`src/rtl/lutram_test_pkg.sv`:
```
// Shared types, constants and pattern generation for the LUTRAM pattern tester.
package lutram_test_pkg;

    typedef enum logic [2:0] {
        S_IDLE  = 3'd0,
        S_CLEAR = 3'd1,
        S_WRITE = 3'd2,
        S_CHECK = 3'd3,
        S_DONE  = 3'd4
    } state_t;

    localparam logic [1:0] MODE_CHECKER     = 2'd0;
    localparam logic [1:0] MODE_ADDR        = 2'd1;
    localparam logic [1:0] MODE_INV_CHECKER = 2'd2;
    localparam logic [1:0] MODE_LFSR        = 2'd3;

    localparam logic [31:0] LFSR_POLY = 32'h8020_0003;
    localparam logic [31:0] LFSR_SEED = 32'hACE1_0001;

    // Right-shifting Galois LFSR: the bit shifted out folds the tap mask back in.
    function automatic logic [31:0] lfsr_step(input logic [31:0] s);
        return s[0] ? ((s >> 1) ^ LFSR_POLY) : (s >> 1);
    endfunction

    // Data word for one address; bits at or above dw are left at zero.
    function automatic logic [31:0] pattern_word(
        input logic [31:0] addr,
        input logic [31:0] lfsr,
        input logic [1:0]  mode,
        input int          aw,
        input int          dw
    );
        logic [31:0] w;
        w = '0;
        for (int j = 0; j < 32; j++) begin
            if (j < dw) begin
                case (mode)
                    MODE_CHECKER:     w[j] = addr[0] ^ ((j % 2) == 1);
                    MODE_ADDR:        w[j] = addr[j % aw];
                    MODE_INV_CHECKER: w[j] = ~(addr[0] ^ ((j % 2) == 1));
                    MODE_LFSR:        w[j] = lfsr[j];
                endcase
            end
        end
        return w;
    endfunction

endpackage

```
`src/rtl/lutram_sp_ram.sv`:
```
// Single-port distributed RAM: synchronous write, asynchronous read.
// Primitive characterisation builds swap the inferred array for vendor
// single-bit LUTRAM cells so the exact primitive is exercised.
module lutram_sp_ram #(
    parameter int A_WIDTH = 8,
    parameter int D_WIDTH = 1
) (
    input  logic               clk,
    input  logic               we,
    input  logic [A_WIDTH-1:0] addr,
    input  logic [D_WIDTH-1:0] wdata,
    output logic [D_WIDTH-1:0] q
);

`ifdef LUTRAM_PRIM_TEST
    for (genvar b = 0; b < D_WIDTH; b++) begin : g_bit
        if (A_WIDTH == 4) begin : g_ram16
            (* keep = "true" *) RAM16X1S u_ram (
                .O(q[b]), .D(wdata[b]), .WCLK(clk), .WE(we),
                .A0(addr[0]), .A1(addr[1]), .A2(addr[2]), .A3(addr[3])
            );
        end else if (A_WIDTH == 5) begin : g_ram32
            (* keep = "true" *) RAM32X1S u_ram (
                .O(q[b]), .D(wdata[b]), .WCLK(clk), .WE(we),
                .A0(addr[0]), .A1(addr[1]), .A2(addr[2]), .A3(addr[3]), .A4(addr[4])
            );
        end else if (A_WIDTH == 6) begin : g_ram64
            (* keep = "true" *) RAM64X1S u_ram (
                .O(q[b]), .D(wdata[b]), .WCLK(clk), .WE(we),
                .A0(addr[0]), .A1(addr[1]), .A2(addr[2]), .A3(addr[3]), .A4(addr[4]),
                .A5(addr[5])
            );
        end else begin : g_inferred
            (* keep = "true", ram_style = "distributed" *) logic mem [2**A_WIDTH];
            // Fallback bit-slice for depths without a matching primitive.
            always_ff @(posedge clk) begin
                if (we) mem[addr] <= wdata[b];
            end
            assign q[b] = mem[addr];
        end
    end
`else
    (* keep = "true", ram_style = "distributed" *) logic [D_WIDTH-1:0] mem [2**A_WIDTH];

    // Synchronous write port; no reset so the array maps onto LUTRAM.
    always_ff @(posedge clk) begin
        if (we) mem[addr] <= wdata;
    end

    assign q = mem[addr];
`endif

endmodule

```
`src/rtl/lutram_pattern_tester.sv`:
```
// Clear / write / read-back pattern tester for a distributed RAM.
//
//   state   | meaning
//   --------+-----------------------------------------------------------
//   S_IDLE  | waiting for a start rising edge after reset
//   S_CLEAR | writing zero to every address, one per tick
//   S_WRITE | writing the selected pattern, one address per tick
//   S_CHECK | reading back and comparing, one address per tick
//   S_DONE  | results held; a start rising edge relaunches
module lutram_pattern_tester #(
    parameter int          A_WIDTH = 8,
    parameter int          D_WIDTH = 1,
    parameter logic [31:0] DIV_END = 32'h00FF_FFFF
) (
    input  logic               clk_i,
    input  logic               rst_ni,
    input  logic               start_i,
    input  logic [1:0]         mode_i,
    input  logic               err_inject_i,
    output logic               busy_o,
    output logic               done_o,
    output logic               pass_o,
    output logic [15:0]        err_count_o,
    output logic [A_WIDTH-1:0] first_err_addr_o,
    output logic [D_WIDTH-1:0] q_o
);
    import lutram_test_pkg::*;

    state_t             state, state_nxt;
    logic [1:0]         rst_sync;
    logic               rst_n;
    logic               start_q;
    logic               launch;
    logic               run;
    logic [31:0]        presc;
    logic               tick;
    logic [A_WIDTH-1:0] addr;
    logic               addr_last;
    logic [1:0]         mode_q;
    logic [31:0]        lfsr;
    logic [15:0]        err_count;
    logic [A_WIDTH-1:0] first_err_addr;
    logic [D_WIDTH-1:0] expected;
    logic [D_WIDTH-1:0] wdata;
    logic [D_WIDTH-1:0] q;
    logic               we;
    logic               done;
    logic               mismatch;

    // Reset asserts asynchronously but is released in step with clk_i.
    always_ff @(posedge clk_i or negedge rst_ni) begin
        if (!rst_ni) rst_sync <= 2'b00;
        else         rst_sync <= {rst_sync[0], 1'b1};
    end
    assign rst_n = rst_sync[1];

    // Previous start level for rising-edge detection.
    always_ff @(posedge clk_i or negedge rst_n) begin
        if (!rst_n) start_q <= 1'b0;
        else        start_q <= start_i;
    end

    assign launch    = start_i & ~start_q & ((state == S_IDLE) | (state == S_DONE));
    assign run       = (state == S_CLEAR) | (state == S_WRITE) | (state == S_CHECK);
    assign tick      = run & (presc == '0);
    assign addr_last = &addr;

    // Tick prescaler: down-counter reloaded at launch so the first tick
    // lands exactly DIV_END+1 clocks after the launch edge.
    always_ff @(posedge clk_i or negedge rst_n) begin
        if (!rst_n)          presc <= '0;
        else if (launch)     presc <= DIV_END;
        else if (run)        presc <= (presc == '0) ? DIV_END : presc - 32'd1;
    end

    // Address walks once per tick and wraps into the next phase on its own.
    always_ff @(posedge clk_i or negedge rst_n) begin
        if (!rst_n)      addr <= '0;
        else if (launch) addr <= '0;
        else if (tick)   addr <= addr + A_WIDTH'(1);
    end

    // Pattern select is frozen for the whole run.
    always_ff @(posedge clk_i or negedge rst_n) begin
        if (!rst_n)      mode_q <= MODE_CHECKER;
        else if (launch) mode_q <= mode_i;
    end

    // LFSR restarts at the seed for both WRITE and CHECK so the sequences line up.
    always_ff @(posedge clk_i or negedge rst_n) begin
        if (!rst_n)
            lfsr <= LFSR_SEED;
        else if (tick && addr_last && ((state == S_CLEAR) || (state == S_WRITE)))
            lfsr <= LFSR_SEED;
        else if (tick && ((state == S_WRITE) || (state == S_CHECK)))
            lfsr <= lfsr_step(lfsr);
    end

    assign expected = D_WIDTH'(pattern_word(32'(addr), lfsr, mode_q, A_WIDTH, D_WIDTH));
    assign mismatch = tick & (state == S_CHECK) & (q != expected);

    // Saturating error count; the first failing address is kept.
    always_ff @(posedge clk_i or negedge rst_n) begin
        if (!rst_n) begin
            err_count      <= '0;
            first_err_addr <= '0;
        end else if (launch) begin
            err_count      <= '0;
            first_err_addr <= '0;
        end else if (mismatch) begin
            if (err_count == '0)      first_err_addr <= addr;
            if (err_count != 16'hFFFF) err_count     <= err_count + 16'd1;
        end
    end

    // State register.
    always_ff @(posedge clk_i or negedge rst_n) begin
        if (!rst_n) state <= S_IDLE;
        else        state <= state_nxt;
    end

    // Next-state logic; phases end on the tick that covers the last address.
    always_comb begin
        state_nxt = state;
        case (state)
            S_IDLE:  if (launch)            state_nxt = S_CLEAR;
            S_CLEAR: if (tick && addr_last) state_nxt = S_WRITE;
            S_WRITE: if (tick && addr_last) state_nxt = S_CHECK;
            S_CHECK: if (tick && addr_last) state_nxt = S_DONE;
            S_DONE:  if (launch)            state_nxt = S_CLEAR;
            default:                        state_nxt = S_IDLE;
        endcase
    end

    // Per-state outputs: write strobe, write data and done flag.
    always_comb begin
        we    = 1'b0;
        wdata = '0;
        done  = 1'b0;
        case (state)
            S_CLEAR: we = tick;
            S_WRITE: begin
                we    = tick;
                wdata = expected ^ D_WIDTH'(err_inject_i);
            end
            S_DONE:  done = 1'b1;
            default: ;
        endcase
    end

    lutram_sp_ram #(
        .A_WIDTH(A_WIDTH),
        .D_WIDTH(D_WIDTH)
    ) u_ram (
        .clk  (clk_i),
        .we   (we),
        .addr (addr),
        .wdata(wdata),
        .q    (q)
    );

    assign busy_o           = run;
    assign done_o           = done;
    assign pass_o           = done & (err_count == '0);
    assign err_count_o      = err_count;
    assign first_err_addr_o = first_err_addr;
    assign q_o              = q;

endmodule

```
`config.mk`:
```
export PLATFORM = ihp-sg13g2
export DESIGN_NAME = lutram_pattern_tester
export DESIGN_NICKNAME = d
export VERILOG_FILES = /design/src/rtl/lutram_test_pkg.sv /design/src/rtl/lutram_sp_ram.sv /design/src/rtl/lutram_pattern_tester.sv
export SDC_FILE = /design/constraint.sdc
export NUM_CORES = 1
export LEC_CHECK = 0
export BUFFER_PORTS_ARGS = -buffer_cell sg13g2_buf_1
export CAP_MARGIN = 0
export CELL_PAD_IN_SITES_DETAIL_PLACEMENT = 1
export CELL_PAD_IN_SITES_GLOBAL_PLACEMENT = 2
export CORE_AREA = 25 25 287 290
export CTS_BUF_LIST = sg13g2_buf_8
export DETAILED_ROUTE_END_ITERATION = 12
export DIE_AREA = 0 0 312 315
export GPL_TIMING_DRIVEN = 0
export PLACE_DENSITY = 0.95
export SLEW_MARGIN = 20
export SYNTH_ARGS = -nofsm -noshare
export SYNTH_HDL_FRONTEND = slang
export SYNTH_HIERARCHICAL = 1
export SYNTH_SLANG_ARGS = --single-unit
```
`constraint.sdc`:
```
create_clock -name clk_i -period 3.5 [get_ports clk_i]
set_clock_uncertainty 0.2 [all_clocks]
set_input_delay 0.175 -clock clk_i [delete_from_list [all_inputs] [get_ports clk_i]]
set_output_delay 0.175 -clock clk_i [all_outputs]
set_load 0.01 [all_outputs]
```
==> results of run 1 <==
[kinds of logic (layout without fill, tap and decap cells)]
kind of cell           after synthesis  after routing  share of synthesized area (%)
AO/OA/AOI/OAI                      102            102                          2.928
XOR/XNOR                            25             25                          1.069
buffers and inverters              162            387                          5.782
flip-flops                         360            360                          51.94
multiplexers                       353            353                          22.57
other                                2            257                        0.04275
AND/OR/NAND/NOR                    624            624                          15.67
[flip-flops by register name (all words and copies together), names as in the netlist]
register          count
addr                  8
presc                32
err_count_o          16
u_ram/mem           256
start_q               1
mode_q                2
first_err_addr_o      8
state                 3
lfsr                 32
rst_sync              2
[final cells by class]
class	count	share of cell area, %
sequential	360	45.82
buffer	144	4.840
timing repair buffer	168	3.506
tie	257	4.844
multi-input combinational	1104	37.24
clock buffer	57	3.492
inverter	18	0.2592
[synth_stat cells (25+ instances only)]
cell type / n / area (um2)
buf_1: 59 / 428.2
buf_2: 40 / 362.9
dfrbpq_1: 360 / 17640
nand2_1: 150 / 1089
a21oi_1: 47 / 426.4
nand3_1: 31 / 281.2
nand2b_1: 25 / 226.8
mux4_1: 63 / 2400
o21ai_1: 37 / 335.7
mux2_1: 290 / 5262
nor2_1: 245 / 1778
[per-stage QoR]
step / setup TNS, ps / worst slack, ps / total power (W) / utilization (%) / cells
floorplan: 0 / 1183 / 0.006299 / - / 1883
global placement: 0 / 421.0 / 0.006476 / 52.92 / 1916
detailed placement: -26620 / -1195 / 0.006530 / 54.27 / 2042
CTS: 0 / 28.03 / 0.008742 / 56.47 / 2106
global route: -11.09 / -11.09 / 0.008981 / 56.53 / 2108
finish: 0 / 112.7 / 0.008764 / 56.53 / 2108
[worst max-delay path: stages (launching register included)]
cell and delay (ps):
dfrbpq_1 250, buf_4 170, buf_4 110, buf_1 280, buf_2 250, buf_2 230
mux4_1 290, a221oi_1 260, nand4_1 150, buf_2 130, xor2_1 170, nand4_1 160
buf_4 130, buf_8 80, buf_1 150, or3_1 160, a21oi_1 80
[metal layers]
metal | vias up | track usage (%) | share of wire, %
Metal5 | - | 0.09019 | 0.39
Metal4 | 17 | 0.3053 | 2.8
Metal3 | 296 | 17.13 | 46
Metal2 | 6456 | 25.45 | 51
Metal1 | 6696 | - | -
[timing repair]
action | 4_1_cts | 5_1_grt
pin swaps | 1 | 1
hold buffers | 5 | 0
setup endpoints to repair | 25 | 18
hold endpoints to repair | 7 | 0
setup buffers | 2 | 2
gates resized for setup | 20 | 8
[power by group]
part	total [W]	internal, W	switching, W
combinational	0.000780	0.000374	0.000405
clock	0.00225	0.00120	0.00105
sequential	0.00573	0.00565	0.0000763
[worst min path at each step]
stage	start	end	slack, ps	cells past startpoint
detailed placement	rst_sync[0]$_DFF_PN0_	rst_sync[1]$_DFF_PN0_	-10	0
finish	lfsr[24]$_DFFE_PN0P_	lfsr[23]$_DFFE_PN1P_	90	1
global placement	rst_sync[0]$_DFF_PN0_	rst_sync[1]$_DFF_PN0_	-10	0
global route	lfsr[30]$_DFFE_PN0P_	lfsr[29]$_DFFE_PN1P_	100	1
CTS	lfsr[24]$_DFFE_PN0P_	lfsr[23]$_DFFE_PN1P_	90	1
floorplan	rst_sync[0]$_DFF_PN0_	rst_sync[1]$_DFF_PN0_	-20	0
==> flow_summary.ini, run 1 <==
[timing]
tightest_slew_ps = 527.7
period_needed_ps = 3387
fmax_mhz = 295.2
setup_viol = 0
drv_fanout = 0
finalHoldViolations = 0
maxSlewViolCount = 0
max_slew_margin_pct = 78.95
timing.hold.ws_ps = 88.38
min_period_over_period_pct = 96.78

[route]
ant_nets = 0
wl_metal3_um = 36210
dr.pass1.iters = 6
wl_um = 79450
viasPerCell = 6.388
wl_per_cell_um = 37.69
drt_iter0_markers = 727
metal2_length_um = 40670
vias = 13470
wl_metal4_um = 2259
drc = 0

[worst_setup_path]
r2r_start = addr[3]$_DFFE_PN0P_
worstPathArrival_ps = 3370
cp_max_fo = 8
startpoint = addr[3]$_DFFE_PN0P_
cp-end-kind = flip-flop
endpoint = err_count_o[2]$_DFFE_PN0P_
r2r.worst_path.cells = 16
ff2ff_setup_slack_ps = 110
path_class = flip-flop to flip-flop
r2r-end = err_count_o[2]$_DFFE_PN0P_
crit_path_start_kind = flip-flop
cp.required_ps = 3480

[global_routing]
first_global_vias = 14430
grt-ovfl-total = 0
grt_pass1_wl_um = 117000
globalRouteTotalUtil_pct = 10.53
antenna_found_initial = 0
grt_max_degree = 9

[cells_and_area]
seq_area_um2 = 17640
layout_commonest_cell = dfrbpq_1
mostFrequentLayoutCells = 358 x dfrbpq_1, 290 x mux2_1, 257 x tiehi, 245 x nor2_1, 204 x buf_1
antenna_cells = 0
fin_nets = 2113
multi_input_area_um2 = 14340
drive_above_1_share_pct = 9.440
syn_to_final_growth_pct = 13.40
n_fill_cell = 4203
final_area_um2 = 38500

[pwr]
vdd_drop_max_uv = 2785
leakage_nw = 1874
power_density_nw_per_um2 = 227.6

[run_status]
status = finished, final reports clean

[yosys]
synth_seq_cells = 360
ys.flop_type = dfrbpq_1
syn_area_per_cell_um2 = 20.86
ys_seq_area_share_pct = 51.94
netlist_instances = 1628
yosysWarnings = 4
synth_area_um2 = 33950
yosys.cell_types.count = 41

[min_path]
hp-class = flip-flop to flip-flop

[clock_network]
tritoncts = built
cts.root.buffer_cell = buf_8
clock_latency_ps = 310
cts.sinks = 360
htreeDepth = 3
clk_pin_slew_ps = 30
cts-buffers-inserted = 54
clk_path_buf_depth = 3

[place]
portBuffers = 33
placed_area_um2 = 36960
place_congestion = 0.5021
dpl.hpwl_um = 60770

[flow_run]
cap_violations = 0

[floorplan]
rows = 69
dieArea_um2 = 98280
core_um2 = 68110
die_w_um = 312
initial_core_util_pct = 49.85
io-pin-count = 34
die_h_um = 315
taps = 0
Note: power is estimated with default switching activity, not from simulation.
==> run 2: changes to the inputs <==
CORE_AREA = 18 18 280 283   (was 25 25 287 290)
DIE_AREA = 0 0 298 301   (was 0 0 312 315)
PLACE_DENSITY = not set   (was 0.95)
PLACE_DENSITY_LB_ADDON = 0.1   (was not set)
==> run 2 against run 1 <==
- combinational power shrank 0.9%
- highest routed layer unchanged
- register-to-register slack gained 30 ps
- largest power group unchanged
- worst setup slack gained 33 ps
==> flow_summary.ini, run 2 (same netlist as run 1, synthesis figures left out) <==
[place]
dp.cells = 2041
place_congestion = 0.4396
dpl.hpwl_um = 61370
place_ws_ps = -1314
placed_area_um2 = 36950
portBuffers = 33

[worst_setup_path]
cp_max_fo = 8
worst-path-buf-inv = 8
cp-end-kind = flip-flop
ff2ff_setup_slack_ps = 150
max_stage_delay_ps = 390
path_class = flip-flop to flip-flop
r2r.worst_path.cells = 18
r2r_start = addr[1]$_DFFE_PN0P_
cpLargestDelayFamily = buffers and inverters
r2r-end = err_count_o[4]$_DFFE_PN0P_
worstPathArrival_ps = 3340
cp.required_ps = 3490
worstPathCellList = buf_16, buf_8, buf_8, buf_1, mux4_1, o21ai_1, nor4_1, and2_1, o21ai_1, nand4_1, buf_4, xor2_1, nand4_1, buf_4, buf_8, buf_2, or3_1, a21oi_1
crit_top_cell = buf_8
worst_path_max_delay_cell = buf_1
crit_path_start_kind = flip-flop
cp.depth = 18

[timing]
max_slew_margin_pct = 80.22
tightest_slew_ps = 496.0
fmax_mhz = 298.1
maxSlewViolCount = 0
fin_tns_setup_ps = 0
rsz0062_at_grt = false
finalHoldViolations = 0
setup_viol = 0
drv_fanout = 0
setup_ws_ps = 145.6
period_needed_ps = 3354
min_period_over_period_pct = 95.84

[cells_and_area]
largest_registers = u_ram/mem x256, lfsr x32, presc x32
antenna_cells = 0
layout_commonest_cell = dfrbpq_1
mostFrequentLayoutCells = 358 x dfrbpq_1, 290 x mux2_1, 257 x tiehi, 245 x nor2_1, 199 x buf_1
drive_above_1_share_pct = 9.549
fin_nets = 2110
largest_reg_flops = 256
n_fill_cell = 4155
utilization_pct = 56.44
top_register = u_ram/mem
syn_to_final_growth_pct = 13.43
fin_cells = 2105
final_area_um2 = 38510

[min_path]
hold_path_end = lfsr[16]$_DFFE_PN1P_
hp-class = flip-flop to flip-flop
hp-start = lfsr[17]$_DFFE_PN0P_
holdPathStages = 1

[global_routing]
grt.metal3_usage_pct = 18.49
antenna_found_initial = 0
grt_max_degree = 9
globalRouteTotalUtil_pct = 11.77
grt-ovfl-total = 0
grt-busiest-layer = Metal2
grtUsagemetal4_pct = 0.1784
grt_pass1_wl_um = 117300
grtUsagemetal2_pct = 29.58
first_global_vias = 14230

[floorplan]
initial_core_util_pct = 49.76
die_w_um = 298
core_um2 = 68230
die_h_um = 301
dieArea_um2 = 89700
taps = 0
rows = 69
io-pin-count = 34

[clock_network]
cts.sinks = 360
htreeDepth = 3
clock_latency_ps = 320
cts.root.buffer_cell = buf_8
cts-buffers-inserted = 54
tritoncts = built
clk_path_buf_depth = 3
clk_pin_slew_ps = 30

[route]
drt_iter0_markers = 764
ant_nets = 0
dr.pass1.iters = 4
drc = 0
wl_um = 80710
viasPerCell = 6.371
wl_per_cell_um = 38.34
vias = 13410

[pwr]
power_density_nw_per_um2 = 227.5
leakage_nw = 1889
vdd_drop_max_uv = 6274

[run_status]
status = finished, final reports clean

[flow_run]
cap_violations = 0
[run 2: worst register-to-register path: cells and delay by family (launching register included)]
family,cells,stage delay [ps]
buf+inv,8,1160
simple gates,5,670
compound gates,3,450
mux,1,380
flops,1,250
xor+xnor,1,130
[run 2: per-layer routing]
layer	part of all wire (%)	routed length, um	vias to the layer above
Metal5	0.11	86	-
Metal1	-	-	6693
Metal2	53	42380	6431
Metal3	44	35770	282
Metal4	3.1	2472	6
[run 2: metrics by stage]
stage / total power (W) / hold slack [ps]
detailed placement: 0.006533 / -10.73
global placement: 0.006485 / -13.56
finish: 0.008761 / 83.01
global route: 0.008985 / 95.30
floorplan: 0.006299 / -16.42
CTS: 0.008759 / 83.10
[run 2: how the worst max path moves through the flow]
stage | end | start | slack, ps
floorplan | first_err_addr_o[1]$_DFFE_PN0P_ | addr[1]$_DFFE_PN0P_ | 1180
global placement | first_err_addr_o[6]$_DFFE_PN0P_ | addr[1]$_DFFE_PN0P_ | 200
detailed placement | err_count_o[3]$_DFFE_PN0P_ | addr[1]$_DFFE_PN0P_ | -1310
CTS | err_count_o[4]$_DFFE_PN0P_ | addr[0]$_DFFE_PN0P_ | 10
global route | err_count_o[3]$_DFFE_PN0P_ | addr[1]$_DFFE_PN0P_ | 20
finish | err_count_o[4]$_DFFE_PN0P_ | addr[1]$_DFFE_PN0P_ | 150
[run 2: final cells by class]
class	instances	area (um2)	share of cell area, %
flip-flops and latches	360	17640	45.80
multi-input cells	1104	14340	37.23
tie cells	257	1865	4.843
plain buffers	144	1863	4.838
repair buffers	165	1361	3.533
clock buffers	57	1344	3.491
inverters	18	99.79	0.2591
[run 2: timing repair]
item | 4_1_cts | 5_1_grt
resized for setup | 18 | 15
hold buffers | 5 | 0
setup buffers | 2 | 0
hold endpoints to repair | 7 | 0
endpoints found under the setup margin | 25 | 18
pin swaps | 2 | 4
[run 2: power breakdown]
group | total [W] | internal, W | switching (W)
Combinational | 0.000773 | 0.000373 | 0.000400
Clock | 0.00226 | 0.00120 | 0.00106
Sequential | 0.00573 | 0.00565 | 0.0000746
==> run 3: changes to the inputs <==
REMOVE_ABC_BUFFERS = 1   (was not set)
==> run 3 against run 2 <==
- the flow now finishes with violations (negative hold slack)
- combinational power decreased by 15%
- sequential power is essentially flat
- global-route usage decreased by 1.4 points
- critical path depth down 3
- hold slack got worse by 86 ps
- largest power group unchanged
- maximum frequency up 3.2%
- power is 1.3% lower
- clock power barely moved
- clock-buffer cell count did not move
==> flow_summary.ini, run 3 (same netlist as run 1, synthesis figures left out) <==
[run_status]
violations = negative hold slack
status = complete, but fails checks

[worst_setup_path]
crit_top_cell = buf_1
cpLargestDelayFamily = buffers and inverters
worst-path-buf-inv = 6
max_stage_delay_ps = 290
cp-end-kind = flip-flop
worst_path_max_delay_cell = dfrbpq_2
crit_path_start_kind = flip-flop
cp_max_fo = 8
worstPathCellList = buf_2, buf_1, mux4_1, a22oi_1, nand3_1, a221oi_1, nand4_1, buf_4, xor2_1, nand4_1, buf_1, buf_1, buf_1, or3_1, a21oi_1
cp.required_ps = 3480
worstPathArrival_ps = 3230
path_class = flip-flop to flip-flop

[floorplan]
taps = 0
die_w_um = 298
rows = 69
die_h_um = 301
initial_core_util_pct = 49.76
core_um2 = 68230
dieArea_um2 = 89700
io-pin-count = 34

[cells_and_area]
drive_above_1_share_pct = 5.744
final_area_um2 = 37150
layout_commonest_cell = dfrbpq_1
top_register = u_ram/mem
largest_registers = u_ram/mem x256, lfsr x32, presc x32
largest_reg_flops = 256
mostFrequentLayoutCells = 356 x dfrbpq_1, 290 x mux2_1, 257 x tiehi, 243 x nor2_1, 220 x buf_1
utilization_pct = 54.44
fin_nets = 2042
antenna_cells = 0
fin_cells = 2037
syn_to_final_growth_pct = 9.410

[place]
place_congestion = 0.4462
dpl.hpwl_um = 52770
placed_area_um2 = 35670
dp.cells = 1978
portBuffers = 33

[global_routing]
grtUsagemetal2_pct = 26.38
grt.metal3_usage_pct = 16.03
globalRouteTotalUtil_pct = 10.36
grtUsagemetal4_pct = 0.1832
antenna_found_initial = 0
grt-busiest-layer = Metal2
grt-ovfl-total = 0
grt_pass1_wl_um = 107100
first_global_vias = 13760
grt_max_degree = 9

[route]
wl_um = 71010
metal2_length_um = 38760
drc = 0
viasPerCell = 6.203
wl_per_cell_um = 34.86
dr.pass1.iters = 4
wl_metal3_um = 31080
ant_nets = 0
drt_iter0_markers = 513
vias = 12640
wl_metal4_um = 1172

[clock_network]
tritoncts = built
clk_path_buf_depth = 3
htreeDepth = 3
cts.sinks = 360
cts.root.buffer_cell = buf_8
cts-buffers-inserted = 54
clock_latency_ps = 310
clk_pin_slew_ps = 30

[timing]
finalHoldViolations = 1
setup_viol = 0
timing.hold.ws_ps = -2.969
period_needed_ps = 3249
fin_tns_setup_ps = 0
rsz0062_at_grt = false
min_period_over_period_pct = 92.84
fmax_mhz = 307.8
maxSlewViolCount = 0
max_slew_margin_pct = 79.39
drv_fanout = 0
tightest_slew_ps = 516.7

[pwr]
leakage_nw = 1941
vdd_drop_max_uv = 1911
power_density_nw_per_um2 = 232.7

[min_path]
hp-class = flip-flop to flip-flop

[flow_run]
cap_violations = 0
run 3: worst register-to-register path: stages, from the launching register on:
cell and delay [ps]:
dfrbpq_2 290, buf_2 270, buf_1 270, mux4_1 210, a22oi_1 90, nand3_1 150, a221oi_1 290, nand4_1 160
buf_4 120, xor2_1 150, nand4_1 140, buf_1 190, buf_1 180, buf_1 180, or3_1 170, a21oi_1 80
run 3: cell type report:
cell class,count,area (um2)
clock buffer,57,1344
sequential,360,17640
tie,257,1865
inverter,18,99.79
timing repair buffer,241,1849
multi-input combinational,1104,14350
fill,4266,31080
run 3: where the power goes:
group	switching, W	internal (W)
clock network	0.00106	0.00120
registers	0.0000772	0.00566
logic	0.000350	0.000307
total	0.00148	0.00716
run 3: final timing paths:
path	start	endpoint	slack, ps	cells after the start
min in group asynchronous	rst_ni	rst_sync[1]$_DFF_PN0_	210	2
min reg2reg	rst_sync[0]$_DFF_PN0_	rst_sync[1]$_DFF_PN0_	-3	0
min	rst_sync[0]$_DFF_PN0_	rst_sync[1]$_DFF_PN0_	-3	0
max reg2reg	addr[0]$_DFFE_PN0P_	err_count_o[1]$_DFFE_PN0P_	250	15
max in group asynchronous	rst_sync[1]$_DFF_PN0_	lfsr[16]$_DFFE_PN1P_	2060	4
max	addr[0]$_DFFE_PN0P_	err_count_o[1]$_DFFE_PN0P_	250	15
run 3: timing repair:
item | in CTS | in global routing
gates resized for setup | 12 | 15
pin swaps | 1 | 2
setup endpoints to repair | 23 | 13
setup buffers | 2 | 0
hold endpoints to repair | 8 | 0
hold buffers | 4 | 0
run 3: metal layers:
layer	vias up	share of wire, %
Metal5	-	0
Metal4	0	1.7
Metal3	125	44
Metal2	5968	55
Metal1	6543	-
run 3: through the flow:
step,setup WS [ps],power (W),hold WS [ps]
2_1_floorplan,-5851,0.006274,-16.42
3_3_place_gp,-12210,0.006485,-12.81
3_5_place_dp,-416.1,0.006429,-5.093
4_1_cts,28.11,0.008658,1.085
5_1_grt,9.044,0.008879,6.594
6_report,250.7,0.008646,-2.969
